## src/rtl/shift_sequencer_if.sv

```systemverilog
`default_nettype none
// ============================================================================
//  Module   : shift_sequencer_if
//  Brief    : Request/response handshake bundle for the shift sequencer.
//  Revision : 1.0 - initial release
// ============================================================================
interface shift_sequencer_if #(
    parameter int WIDTH   = 32,
    parameter int SHAMT_W = 5
);
    logic               in_valid;
    logic               in_ready;
    logic [1:0]         op;
    logic [SHAMT_W-1:0] shamt;
    logic [WIDTH-1:0]   operand;
    logic               flush;
    logic               out_valid;
    logic               out_ready;
    logic [WIDTH-1:0]   result;
    logic               busy;
    logic               err;

    modport master (
        output in_valid, op, shamt, operand, flush, out_ready,
        input  in_ready, out_valid, result, busy, err
    );

    modport slave (
        input  in_valid, op, shamt, operand, flush, out_ready,
        output in_ready, out_valid, result, busy, err
    );
endinterface
`default_nettype wire

```

## src/rtl/shift_sequencer.sv

```systemverilog
`default_nettype none
// ============================================================================
//  Module   : shift_sequencer
//  Brief    : Multi-cycle SLL/SRL/SRA unit, up to 2 bit positions per cycle.
//  Revision : 1.0 - initial release
// ============================================================================
module shift_sequencer #(
    parameter int WIDTH   = 32,
    parameter int SHAMT_W = 5
) (
    input  wire                clk,
    input  wire                rst_n,
    shift_sequencer_if.slave   bus
);

    localparam logic [1:0]         c_op_sll = 2'b00;
    localparam logic [1:0]         c_op_sra = 2'b10;
    localparam logic [1:0]         c_op_ill = 2'b11;
    localparam logic [SHAMT_W-1:0] c_two    = SHAMT_W'(2);
    localparam logic [SHAMT_W-1:0] c_zero   = '0;

    typedef enum logic [1:0] {
        S_IDLE  = 2'd0,
        S_SHIFT = 2'd1,
        S_DONE  = 2'd2
    } state_t;

    state_t             r_state;
    state_t             w_state_next;
    logic [WIDTH-1:0]   r_data;
    logic [WIDTH-1:0]   w_data_next;
    logic [SHAMT_W-1:0] r_cnt;
    logic [SHAMT_W-1:0] w_cnt_next;
    logic [1:0]         r_op;
    logic [1:0]         w_op_next;
    logic               r_sign;
    logic               w_sign_next;
    logic [WIDTH-1:0]   r_result;
    logic [WIDTH-1:0]   w_result_next;
    logic               r_err;
    logic               w_err_next;

    logic               w_fill;
    logic               w_step2;
    logic [WIDTH-1:0]   w_shifted;
    logic [SHAMT_W-1:0] w_cnt_dec;

    // SRA replicates the sign captured at accept time, not the current MSB.
    assign w_fill  = (r_op == c_op_sra) && r_sign;
    assign w_step2 = (r_cnt >= c_two);

    always_comb begin
        w_shifted = r_data;
        w_cnt_dec = c_zero;
        if (w_step2) begin
            w_cnt_dec = r_cnt - c_two;
            if (r_op == c_op_sll) begin
                w_shifted = {r_data[WIDTH-3:0], 2'b00};
            end else begin
                w_shifted = {w_fill, w_fill, r_data[WIDTH-1:2]};
            end
        end else begin
            if (r_op == c_op_sll) begin
                w_shifted = {r_data[WIDTH-2:0], 1'b0};
            end else begin
                w_shifted = {w_fill, r_data[WIDTH-1:1]};
            end
        end
    end

    always_comb begin
        w_state_next  = r_state;
        w_data_next   = r_data;
        w_cnt_next    = r_cnt;
        w_op_next     = r_op;
        w_sign_next   = r_sign;
        w_result_next = r_result;
        w_err_next    = 1'b0;
        case (r_state)
            S_IDLE: begin
                // flush outranks a pending request in IDLE
                if (!bus.flush && bus.in_valid) begin
                    w_data_next = bus.operand;
                    w_op_next   = bus.op;
                    w_sign_next = bus.operand[WIDTH-1];
                    w_cnt_next  = bus.shamt;
                    if (bus.op == c_op_ill) begin
                        w_err_next    = 1'b1;
                        w_result_next = bus.operand;
                        w_state_next  = S_DONE;
                    end else if (bus.shamt == c_zero) begin
                        w_result_next = bus.operand;
                        w_state_next  = S_DONE;
                    end else begin
                        w_state_next  = S_SHIFT;
                    end
                end
            end
            S_SHIFT: begin
                if (bus.flush) begin
                    w_state_next = S_IDLE;
                end else begin
                    w_data_next = w_shifted;
                    w_cnt_next  = w_cnt_dec;
                    if (w_cnt_dec == c_zero) begin
                        w_result_next = w_shifted;
                        w_state_next  = S_DONE;
                    end
                end
            end
            S_DONE: begin
                if (bus.flush || bus.out_ready) begin
                    w_state_next = S_IDLE;
                end
            end
            default: begin
                w_state_next = S_IDLE;
            end
        endcase
    end

    always_ff @(posedge clk or negedge rst_n) begin
        if (!rst_n) begin
            r_state  <= S_IDLE;
            r_data   <= '0;
            r_cnt    <= '0;
            r_op     <= 2'b00;
            r_sign   <= 1'b0;
            r_result <= '0;
            r_err    <= 1'b0;
        end else begin
            r_state  <= w_state_next;
            r_data   <= w_data_next;
            r_cnt    <= w_cnt_next;
            r_op     <= w_op_next;
            r_sign   <= w_sign_next;
            r_result <= w_result_next;
            r_err    <= w_err_next;
        end
    end

    assign bus.in_ready  = (r_state == S_IDLE);
    assign bus.out_valid = (r_state == S_DONE);
    assign bus.busy      = (r_state != S_IDLE);
    assign bus.result    = r_result;
    assign bus.err       = r_err;

endmodule
`default_nettype wire

```

## src/flat_wrapper.sv

```systemverilog
// flat-port wrapper written by rule: the top's interface ports become plain ports
module shift_sequencer_flat 
#(
    parameter int WIDTH   = 32,
    parameter int SHAMT_W = 5
)
  (clk, rst_n, bus_in_valid, bus_op, bus_shamt, bus_operand, bus_flush, bus_out_ready, bus_in_ready, bus_out_valid, bus_result, bus_busy, bus_err);
  shift_sequencer_if #(.WIDTH(WIDTH), .SHAMT_W(SHAMT_W)) bus_i ();
  input  wire clk;
  input  wire rst_n;
  input wire logic [$bits(bus_i.in_valid)-1:0] bus_in_valid;
  input wire logic [$bits(bus_i.op)-1:0] bus_op;
  input wire logic [$bits(bus_i.shamt)-1:0] bus_shamt;
  input wire logic [$bits(bus_i.operand)-1:0] bus_operand;
  input wire logic [$bits(bus_i.flush)-1:0] bus_flush;
  input wire logic [$bits(bus_i.out_ready)-1:0] bus_out_ready;
  output wire logic [$bits(bus_i.in_ready)-1:0] bus_in_ready;
  output wire logic [$bits(bus_i.out_valid)-1:0] bus_out_valid;
  output wire logic [$bits(bus_i.result)-1:0] bus_result;
  output wire logic [$bits(bus_i.busy)-1:0] bus_busy;
  output wire logic [$bits(bus_i.err)-1:0] bus_err;
  assign bus_i.in_valid = bus_in_valid;
  assign bus_i.op = bus_op;
  assign bus_i.shamt = bus_shamt;
  assign bus_i.operand = bus_operand;
  assign bus_i.flush = bus_flush;
  assign bus_i.out_ready = bus_out_ready;
  assign bus_in_ready = bus_i.in_ready;
  assign bus_out_valid = bus_i.out_valid;
  assign bus_result = bus_i.result;
  assign bus_busy = bus_i.busy;
  assign bus_err = bus_i.err;
  shift_sequencer #(.WIDTH(WIDTH), .SHAMT_W(SHAMT_W)) u_core (.clk(clk), .rst_n(rst_n), .bus(bus_i));
endmodule
```

## config.mk

```make
export PLATFORM = asap7
export DESIGN_NAME = shift_sequencer_flat
export DESIGN_NICKNAME = d
export VERILOG_FILES = /design/src/rtl/shift_sequencer_if.sv /design/src/rtl/shift_sequencer.sv /design/src/flat_wrapper.sv
export SDC_FILE = /design/constraint.sdc
export NUM_CORES = 1
export LEC_CHECK = 0
export BUFFER_PORTS_ARGS = -buffer_cell BUFx4_ASAP7_75t_R
export CORE_MARGIN = 1.5
export CORE_UTILIZATION = 63
export CORNER = WC
export DETAILED_ROUTE_END_ITERATION = 16
export PLACE_DENSITY_LB_ADDON = 0.05
export SYNTH_ARGS = -nofsm -noshare
export SYNTH_HDL_FRONTEND = slang
export SYNTH_SLANG_ARGS = --single-unit
```

## constraint.sdc

```tcl
# times in ps, capacitances in fF
create_clock -name clk -period 660 [get_ports clk]
set_clock_uncertainty 5 [all_clocks]
set_input_delay 132 -clock clk [delete_from_list [all_inputs] [get_ports clk]]
set_output_delay 132 -clock clk [all_outputs]
set_load 1 [all_outputs]
```

==> impl_metrics.env, run 1 <==
export IMPL_multi_input_area_um2=39.2
export IMPL_io_buffers=79
export IMPL_yosys_most_used_dff="DFFASRHQNx1"
export IMPL_htreeDepth=3
export IMPL_grt_ovfl_total=0
export IMPL_cts_hold_buf=0
export IMPL_worstSetupPathType="flip-flop to flip-flop"
export IMPL_cp_max_fo=31
export IMPL_cp_slowest_cell="DFFASRHQNx1"
export IMPL_outcome="completed"
export IMPL_cp_end_kind="flip-flop"
export IMPL_synth_top_area_cell="DFFASRHQNx1"
export IMPL_cts_sinks=75
export IMPL_syn_cell_area_um2=77.1
export IMPL_numCtsBuffers=9
export IMPL_maxCapViolations=0
export IMPL_seq_area_frac_synth=0.369
export IMPL_path_clk_slew_ps=33
export IMPL_drt_iter0_drc=164
export IMPL_cts_root_buffer="BUFx4"
export IMPL_viasPerCell=7.77
export IMPL_syn_inst=534
export IMPL_worst_slew_pin_slew_ps=251
export IMPL_fillerInstances=617
export IMPL_clk_path_buf_depth=2
export IMPL_path_cells="INVx1, AND2x2, BUFx5, OA21x2, AO32x1"
export IMPL_worstPathRequired_ps=719
export IMPL_crit_start="u_core.r_state[0]"
export IMPL_drt_pass1_iter_count=4
export IMPL_hold_start="bus_op[0]"
export IMPL_die_w_um=14.1
export IMPL_post_dp_hpwl_um=1160
export IMPL_ctsResizeCount=0
export IMPL_tns_ps=0
export IMPL_ir_drop_mv=4.89
export IMPL_dieArea_um2=198
export IMPL_synth_top_area_frac=0.369
export IMPL_synthTopCellsByArea="DFFASRHQNx1 (37%), AO211x2 (7.3%), OA21x2 (7.2%)"
export IMPL_fin_crit_ps=560
export IMPL_grt_max_degree=63
export IMPL_hold_viol_final=0
export IMPL_ys_ff_latch=75
export IMPL_power_total_mw=0.595
export IMPL_synthToLayoutAreaGrowth_pct=13.0
export IMPL_io_pins=80
export IMPL_core_um2=119
export IMPL_grt_pass1_wl_um=2630
export IMPL_diodes=0
export IMPL_fmax_ghz=1.78
export IMPL_routed_wl_um=1640
export IMPL_drv_slew=0
export IMPL_drive_above_1_share=0.341
export IMPL_worstSetupStartpointType="flip-flop"
export IMPL_most_common_layout_cells="BUFx4 (88), DFFASRHQNx1 (75), TIEHIx1 (75)"
export IMPL_vias=5586
export IMPL_post_route_drc_count=0
export IMPL_power_density_mw_per_mm2=6830
export IMPL_rsz0062_at_grt="no"
export IMPL_cts_tree="built"
export IMPL_row_count=40
export IMPL_arrival_ps=619
export IMPL_leakage_nw=775
export IMPL_cts_setup_buffers=0
export IMPL_grt_util_all_layers=0.103
export IMPL_hold_path_class="primary input to flip-flop"
export IMPL_die_h_um=14.1
export IMPL_max_stage_delay_ps=137
export IMPL_ys_async_sr_fraction=1.00
export IMPL_setup_viol=0
export IMPL_relSlewSlack=0.215
export IMPL_layout_commonest_cell="BUFx4"
export IMPL_initial_core_util=0.648
export IMPL_syn_area_per_cell_um2=0.144
export IMPL_synth_warnings=1
export IMPL_r2r_start="u_core.r_state[0]"
export IMPL_routedWlPerCell_um=2.29
export IMPL_ys_types=39
export IMPL_ant_nets=0
export IMPL_finalCritPeriodShare=0.849
export IMPL_regArea_um2=28.4
export IMPL_gp_congestion=0.552
export IMPL_nets=682
export IMPL_grt_pass1_vias=5207
export IMPL_insertion_delay_ps=93
-- worst max-delay path: cells and delay by family (launching register included) --
kind	cells	cell delay, ps
AO/OA/AOI/OAI	2	79
buffers and inverters	2	177
flip-flops	1	137
AND/OR/NAND/NOR	1	123
-- sequential cells by signal (all words and copies together), names as in the netlist --
signal	cells
u_core.r_data	32
u_core.r_cnt	5
u_core.r_sign	1
u_core.r_op	2
u_core.r_state	2
u_core.bus.result	32
u_core.bus.err	1
-- power breakdown --
part	switching [mW]	total, mW	internal (mW)
registers	0.0435	0.209	0.166
logic	0.161	0.324	0.163
clock network	0.0333	0.0616	0.0283
total	0.238	0.595	0.356
-- Yosys cell counts, drive strengths merged, types with 2 or more instances --
library cell	n
DFFASRHQN	75
INV	74
BUF	73
OA21	54
AND3	37
AO32	29
AO22	28
AOI21	28
AOI211	26
AO211	24
AO21	19
NAND2	10
OA211	10
AND2	8
OA31	6
NAND3	5
NOR2	5
AO222	4
OR3	4
AND4	2
AO221	2
NOR3	2
OAI22	2
OR2	2
-- logic make-up (layout without fill, tap and decap cells) --
family	after synthesis	in the layout	share of synthesized area
compound gates	234	234	0.412
buf+inv	147	178	0.121
flops	75	75	0.369
other cells	1	75	0.000568
simple gates	77	77	0.0970
-- cell type report --
cell class	count	area share
multi-input cells	311	0.451
flip-flops and latches	75	0.326
repair buffers	92	0.106
tie cells	75	0.0377
inverters	74	0.0372
well taps	80	0.0268
clock buffers	12	0.0154
-- path summary, 6_finish.rpt --
check	cells past startpoint	end	slack [ps]
setup / recovery	5	u_core.bus.result[11]	100
hold / removal	2	u_core.bus.err	70
setup reg to reg	5	u_core.bus.result[11]	100
hold reg to reg	1	u_core.bus.result[2]	82
max in group asynchronous	2	u_core.bus.result[31]	401
min in group asynchronous	1	u_core.bus.result[28]	70
-- through the flow --
stage | util | cell area (um2) | std cells | hold WS (ps) | worst slack, ps
after global placement | 0.721 | 85.7 | 707 | 81.8 | 120
final | 0.732 | 87.1 | 719 | 69.5 | 99.7
after floorplan | - | 80.3 | 608 | 74.7 | 187
after global routing | 0.732 | 87.1 | 719 | 61.8 | 84.3
after detailed placement | 0.721 | 85.7 | 707 | 82.6 | 111
after CTS | 0.732 | 87.1 | 719 | 66.7 | 103
-- per-layer routing --
layer  GRT usage  up-vias  wire, um
M7             0        -         0
M6             0        0         0
M5        0.0366        0        66
M4        0.0220       63       149
M3         0.213      396       836
M2         0.229     3079       592
M1             -     2048         -
(Power assumes the default switching activity.)
==> inputs of run 2 (changes only) <==
CORE_UTILIZATION = 53   (was 63)
clock period = 460 ps   (was 660 ps; I/O delays follow)
==> run 2 against run 1 <==
Compared with the run above:
- global-route usage fell by 1.1 points
- register-to-register slack got worse by 65 ps
- via count rose by 0.66%
- combinational power rose by 48%
- hold slack got worse by 50 ps
- sequential share of layout area fell by 0.80 points
- flip-flop and latch count did not move
- design area rose by 2.5%
- wire length rose by 1.8%
- critical path type is now flip-flop to output port
- largest power group unchanged
==> impl_metrics.env, run 2 (same netlist as run 1, synthesis figures left out) <==
export IMPL_outcome="completed"
export IMPL_arrival_ps=336
export IMPL_finalCritPeriodShare=0.941
export IMPL_grt_pass1_wl_um=2700
export IMPL_fillerInstances=810
export IMPL_rsz0062_at_grt="no"
export IMPL_leakage_nw=819
export IMPL_grt_util_all_layers=0.0918
export IMPL_drive_above_1_share=0.362
export IMPL_seqPwrFrac=0.340
export IMPL_setup_viol=0
export IMPL_hold_path_class="primary input to async pin"
export IMPL_fmax_ghz=2.31
export IMPL_drv_slew=0
export IMPL_initial_core_util=0.539
export IMPL_cp_max_fo=12
export IMPL_diodes=0
export IMPL_worstSetupStartpointType="flip-flop"
export IMPL_die_w_um=15.1
export IMPL_post_route_drc_count=0
export IMPL_dieArea_um2=227
export IMPL_row_count=44
export IMPL_drt_pass1_iter_count=4
export IMPL_synthToLayoutAreaGrowth_pct=15.8
export IMPL_internal_power_mw=0.521
export IMPL_power_density_mw_per_mm2=9690
export IMPL_grt_max_degree=40
export IMPL_die_h_um=15.1
export IMPL_path_clk_slew_ps=34
export IMPL_power_switching_mw=0.342
export IMPL_cts_hold_buf=0
export IMPL_endpoint="bus_busy"
export IMPL_ctsResizeCount=0
export IMPL_fin_area_um2=89.3
export IMPL_most_common_layout_cells="BUFx4 (88), DFFASRHQNx1 (75), TIEHIx1 (75)"
export IMPL_viasPerCell=7.52
export IMPL_hold_viol_final=0
export IMPL_worst_slew_pin_slew_ps=155
export IMPL_routedWlPerCell_um=2.24
export IMPL_r2r_cells=6
export IMPL_tns_ps=0
export IMPL_crit_start="u_core.r_state[1]"
export IMPL_numCtsBuffers=9
export IMPL_layout_setup_ws_ps=27.3
export IMPL_worstPathRequired_ps=363
export IMPL_relSlewSlack=0.517
export IMPL_clkPwrFrac=0.103
export IMPL_comb_power_share=0.556
export IMPL_io_pins=80
export IMPL_post_dp_hpwl_um=1240
export IMPL_cts_sinks=75
export IMPL_vias=5623
export IMPL_grt_ovfl_total=0
export IMPL_htreeDepth=3
export IMPL_grt_pass1_vias=5325
export IMPL_r2r_end="u_core.bus.result[6]"
export IMPL_post_place_ws_ps=7.35
export IMPL_clk_path_buf_depth=2
export IMPL_cts_setup_buffers=0
export IMPL_insertion_delay_ps=93
export IMPL_cts_tree="built"
export IMPL_routed_wl_um=1670
export IMPL_place_area_um2=87.9
export IMPL_cts_root_buffer="BUFx4"
export IMPL_io_buffers=79
export IMPL_maxCapViolations=0
export IMPL_whs_ps=19.2
export IMPL_fin_crit_ps=433
export IMPL_ant_nets=0
export IMPL_fin_util=0.624
export IMPL_nets=703
export IMPL_gp_congestion=0.567
export IMPL_core_um2=143
export IMPL_r2r_slack_ps=35
export IMPL_r2r_start="u_core.r_cnt[1]"
export IMPL_cp_end_kind="output port"
export IMPL_drt_iter0_drc=199
export IMPL_sw_frac_of_total=0.396
export IMPL_worstSetupPathType="flip-flop to output port"
export IMPL_layout_commonest_cell="BUFx4"
export IMPL_ir_drop_mv=2.51
## run 2: worst min-delay path by stage
stage | startpoint | to | cells after the start
after global routing | rst_n | u_core.r_data[15] | 1
after CTS | rst_n | u_core.bus.result[16] | 1
after global placement | u_core.bus.result[2] | u_core.bus.result[2] | 1
after detailed placement | u_core.bus.result[2] | u_core.bus.result[2] | 1
final | rst_n | u_core.bus.result[16] | 1
after floorplan | rst_n | u_core.bus.err | 0
## run 2: power by group through the flow
stage	Clock [mW]	Sequential [mW]	Combinational [mW]
final	0.0894	0.294	0.481
after global routing	0.0964	0.298	0.509
after CTS	0.0902	0.294	0.484
after detailed placement	0	0.298	0.482
after global placement	0	0.298	0.476
after floorplan	0	0.289	0.407
## run 2: per-stage QoR
stage / power [mW] / std cells
floorplan: 0.696 / 608
global placement: 0.774 / 736
detailed placement: 0.780 / 736
CTS: 0.868 / 748
global route: 0.904 / 748
finish: 0.865 / 748
## run 2: area by class of cell
cell class	instances	area (um2)	share of cell area
multi-input cells	311	39.2	0.440
flip-flops and latches	75	28.4	0.318
repair buffers	113	11.2	0.125
tie cells	75	3.28	0.0367
inverters	74	3.24	0.0363
well taps	88	2.57	0.0287
clock buffers	12	1.34	0.0150
## run 2: worst max-delay path, cell delays in order, from the launching register on
cell and delay, ps:
DFFASRHQNx1 99, BUFx3 53, AND2x4 43, INVx1 14, BUFx4 33
## run 2: routing by layer
metal | part of all wire | routed length (um) | vias up | track usage
M7 | 0 | 0 | - | 0
M6 | 0 | 0 | 0 | 0
M5 | 0.038 | 64 | 0 | 0.0298
M4 | 0.077 | 129 | 63 | 0.0201
M3 | 0.51 | 852 | 314 | 0.191
M2 | 0.38 | 628 | 3156 | 0.205
M1 | - | - | 2090 | -
==> inputs of run 3 (changes only) <==
CAP_MARGIN = 10   (was not set)
CORE_UTILIZATION = 54   (was 53)
CTS_BUF_LIST = BUFx4_ASAP7_75t_R   (was not set)
==> run 3 against run 2 <==
Compared with the run above:
- design area shrank 0.65%
- flip-flop and latch count is the same
- die area shrank 1.5%
- sequential power is essentially flat
- highest routed layer unchanged
- largest cell class unchanged
- via count grew 1.3%
- non-clock buffer count shrank 5
- sequential share of layout area grew 0.21 points
- critical path depth is the same
- fmax shrank 1.8%
==> impl_metrics.env, run 3 (same netlist as run 1, synthesis figures left out) <==
export IMPL_routedWlPerCell_um=2.29
export IMPL_numCtsBuffers=9
export IMPL_worstSetupPathType="flip-flop to output port"
export IMPL_regArea_um2=28.4
export IMPL_dieArea_um2=223
export IMPL_relSlewSlack=0.458
export IMPL_worstPathRequired_ps=363
export IMPL_path_cells="BUFx3, AND2x4, INVx1, BUFx4"
export IMPL_ir_drop_mv=3.72
export IMPL_finalCritPeriodShare=0.957
export IMPL_core_um2=139
export IMPL_maxCapViolations=0
export IMPL_leakage_nw=800
export IMPL_fin_crit_ps=440
export IMPL_grt_util_all_layers=0.0932
export IMPL_r2r_cells=5
export IMPL_hold_path_class="primary input to async pin"
export IMPL_fmax_ghz=2.27
export IMPL_cp_num_buf_inv=3
export IMPL_rsz0062_at_grt="no"
export IMPL_insertion_delay_ps=95
export IMPL_hold_viol_final=0
export IMPL_drt_iter0_drc=118
export IMPL_cts_setup_buffers=0
export IMPL_grt_pass1_wl_um=2730
export IMPL_sw_frac_of_total=0.407
export IMPL_setup_viol=0
export IMPL_cts_sinks=75
export IMPL_power_total_mw=0.861
export IMPL_comb_power_share=0.555
export IMPL_cts_root_buffer="BUFx4"
export IMPL_routed_wl_um=1710
export IMPL_cts_tree="built"
export IMPL_cpLargestDelayFamily="buffers and inverters"
export IMPL_seqPwrFrac=0.342
export IMPL_cp_max_fo=12
export IMPL_clkPwrFrac=0.103
export IMPL_tns_ps=0
export IMPL_worstSetupStartpointType="flip-flop"
export IMPL_cp_slowest_cell="DFFASRHQNx1"
export IMPL_grt_pass1_vias=5241
export IMPL_power_density_mw_per_mm2=9710
export IMPL_grt_max_degree=47
export IMPL_post_route_drc_count=0
export IMPL_vias=5696
export IMPL_viasPerCell=7.65
export IMPL_nets=698
export IMPL_gp_congestion=0.575
export IMPL_initial_core_util=0.556
export IMPL_worst_slew_pin_slew_ps=174
export IMPL_max_stage_delay_ps=102
export IMPL_ant_nets=0
export IMPL_power_switching_mw=0.350
export IMPL_ctsResizeCount=0
export IMPL_most_common_layout_cells="BUFx4 (89), DFFASRHQNx1 (75), TIEHIx1 (75)"
export IMPL_synthToLayoutAreaGrowth_pct=15.1
export IMPL_io_buffers=79
export IMPL_die_h_um=14.9
export IMPL_layout_commonest_cell="BUFx4"
export IMPL_clk_path_buf_depth=2
export IMPL_diodes=0
export IMPL_cts_hold_buf=0
export IMPL_grt_ovfl_total=0
export IMPL_drv_slew=0
export IMPL_fillerInstances=760
export IMPL_die_w_um=14.9
export IMPL_cp_end_kind="output port"
export IMPL_fin_util=0.640
export IMPL_htreeDepth=3
export IMPL_arrival_ps=343
export IMPL_row_count=43
export IMPL_multi_input_area_um2=39.2
export IMPL_path_depth=4
export IMPL_r2r_slack_ps=28
export IMPL_drt_pass1_iter_count=4
export IMPL_internal_power_mw=0.510
export IMPL_outcome="completed"
export IMPL_io_pins=80
export IMPL_path_clk_slew_ps=38
export IMPL_whs_ps=21.3
export IMPL_drive_above_1_share=0.361
export IMPL_post_dp_hpwl_um=1240
run 3: cell count changes in the layout (fill, tap and decap cells not counted):
cell / previous run / this run
BUFx8: 2 / 0
BUFx6f: 5 / 2
BUFx3: 12 / 11
INVx3: 0 / 3
BUFx2: 16 / 14
INVx2: 0 / 3
BUFx4: 88 / 89
run 3: final timing paths:
path | start | end
worst min register to register | u_core.bus.result[2] | u_core.bus.result[2]
worst max register to register | u_core.r_cnt[1] | u_core.bus.result[6]
worst max-delay path | u_core.r_state[1] | bus_busy
worst min-delay path | rst_n | u_core.r_data[7]
max in group asynchronous | rst_n | u_core.r_data[3]
min in group clk | bus_op[0] | u_core.bus.err
run 3: area by class of cell:
cell class	instances	area share
well taps	86	0.0283
flip-flops and latches	75	0.321
repair buffers	108	0.119
clock buffers	10	0.0115
tie cells	75	0.0370
clock inverters	6	0.00444
multi-input cells	311	0.443
inverters	74	0.0365
run 3: metal layers:
layer / track usage / vias up / routed length (um)
M1: - / 2084 / -
M2: 0.217 / 3200 / 655
M3: 0.184 / 348 / 842
M4: 0.0201 / 64 / 143
M5: 0.0333 / 0 / 67
M6: 0 / 0 / 0
M7: 0 / - / 0
run 3: power by group through the flow:
stage | registers [mW] | logic [mW] | clock network [mW]
2_1_floorplan | 0.289 | 0.407 | 0
3_3_place_gp | 0.297 | 0.470 | 0
3_5_place_dp | 0.298 | 0.478 | 0
4_1_cts | 0.294 | 0.479 | 0.0893
5_1_grt | 0.299 | 0.503 | 0.0941
6_report | 0.294 | 0.478 | 0.0885
run 3: stage by stage:
stage | worst slack (ps) | area [um2] | cells
6_report | 19.6 | 88.7 | 745
2_1_floorplan | 1.16 | 80.3 | 608
3_5_place_dp | 10.2 | 87.3 | 729
3_3_place_gp | 12.1 | 87.3 | 729
4_1_cts | 1.95 | 88.7 | 745
5_1_grt | 5.71 | 88.7 | 745
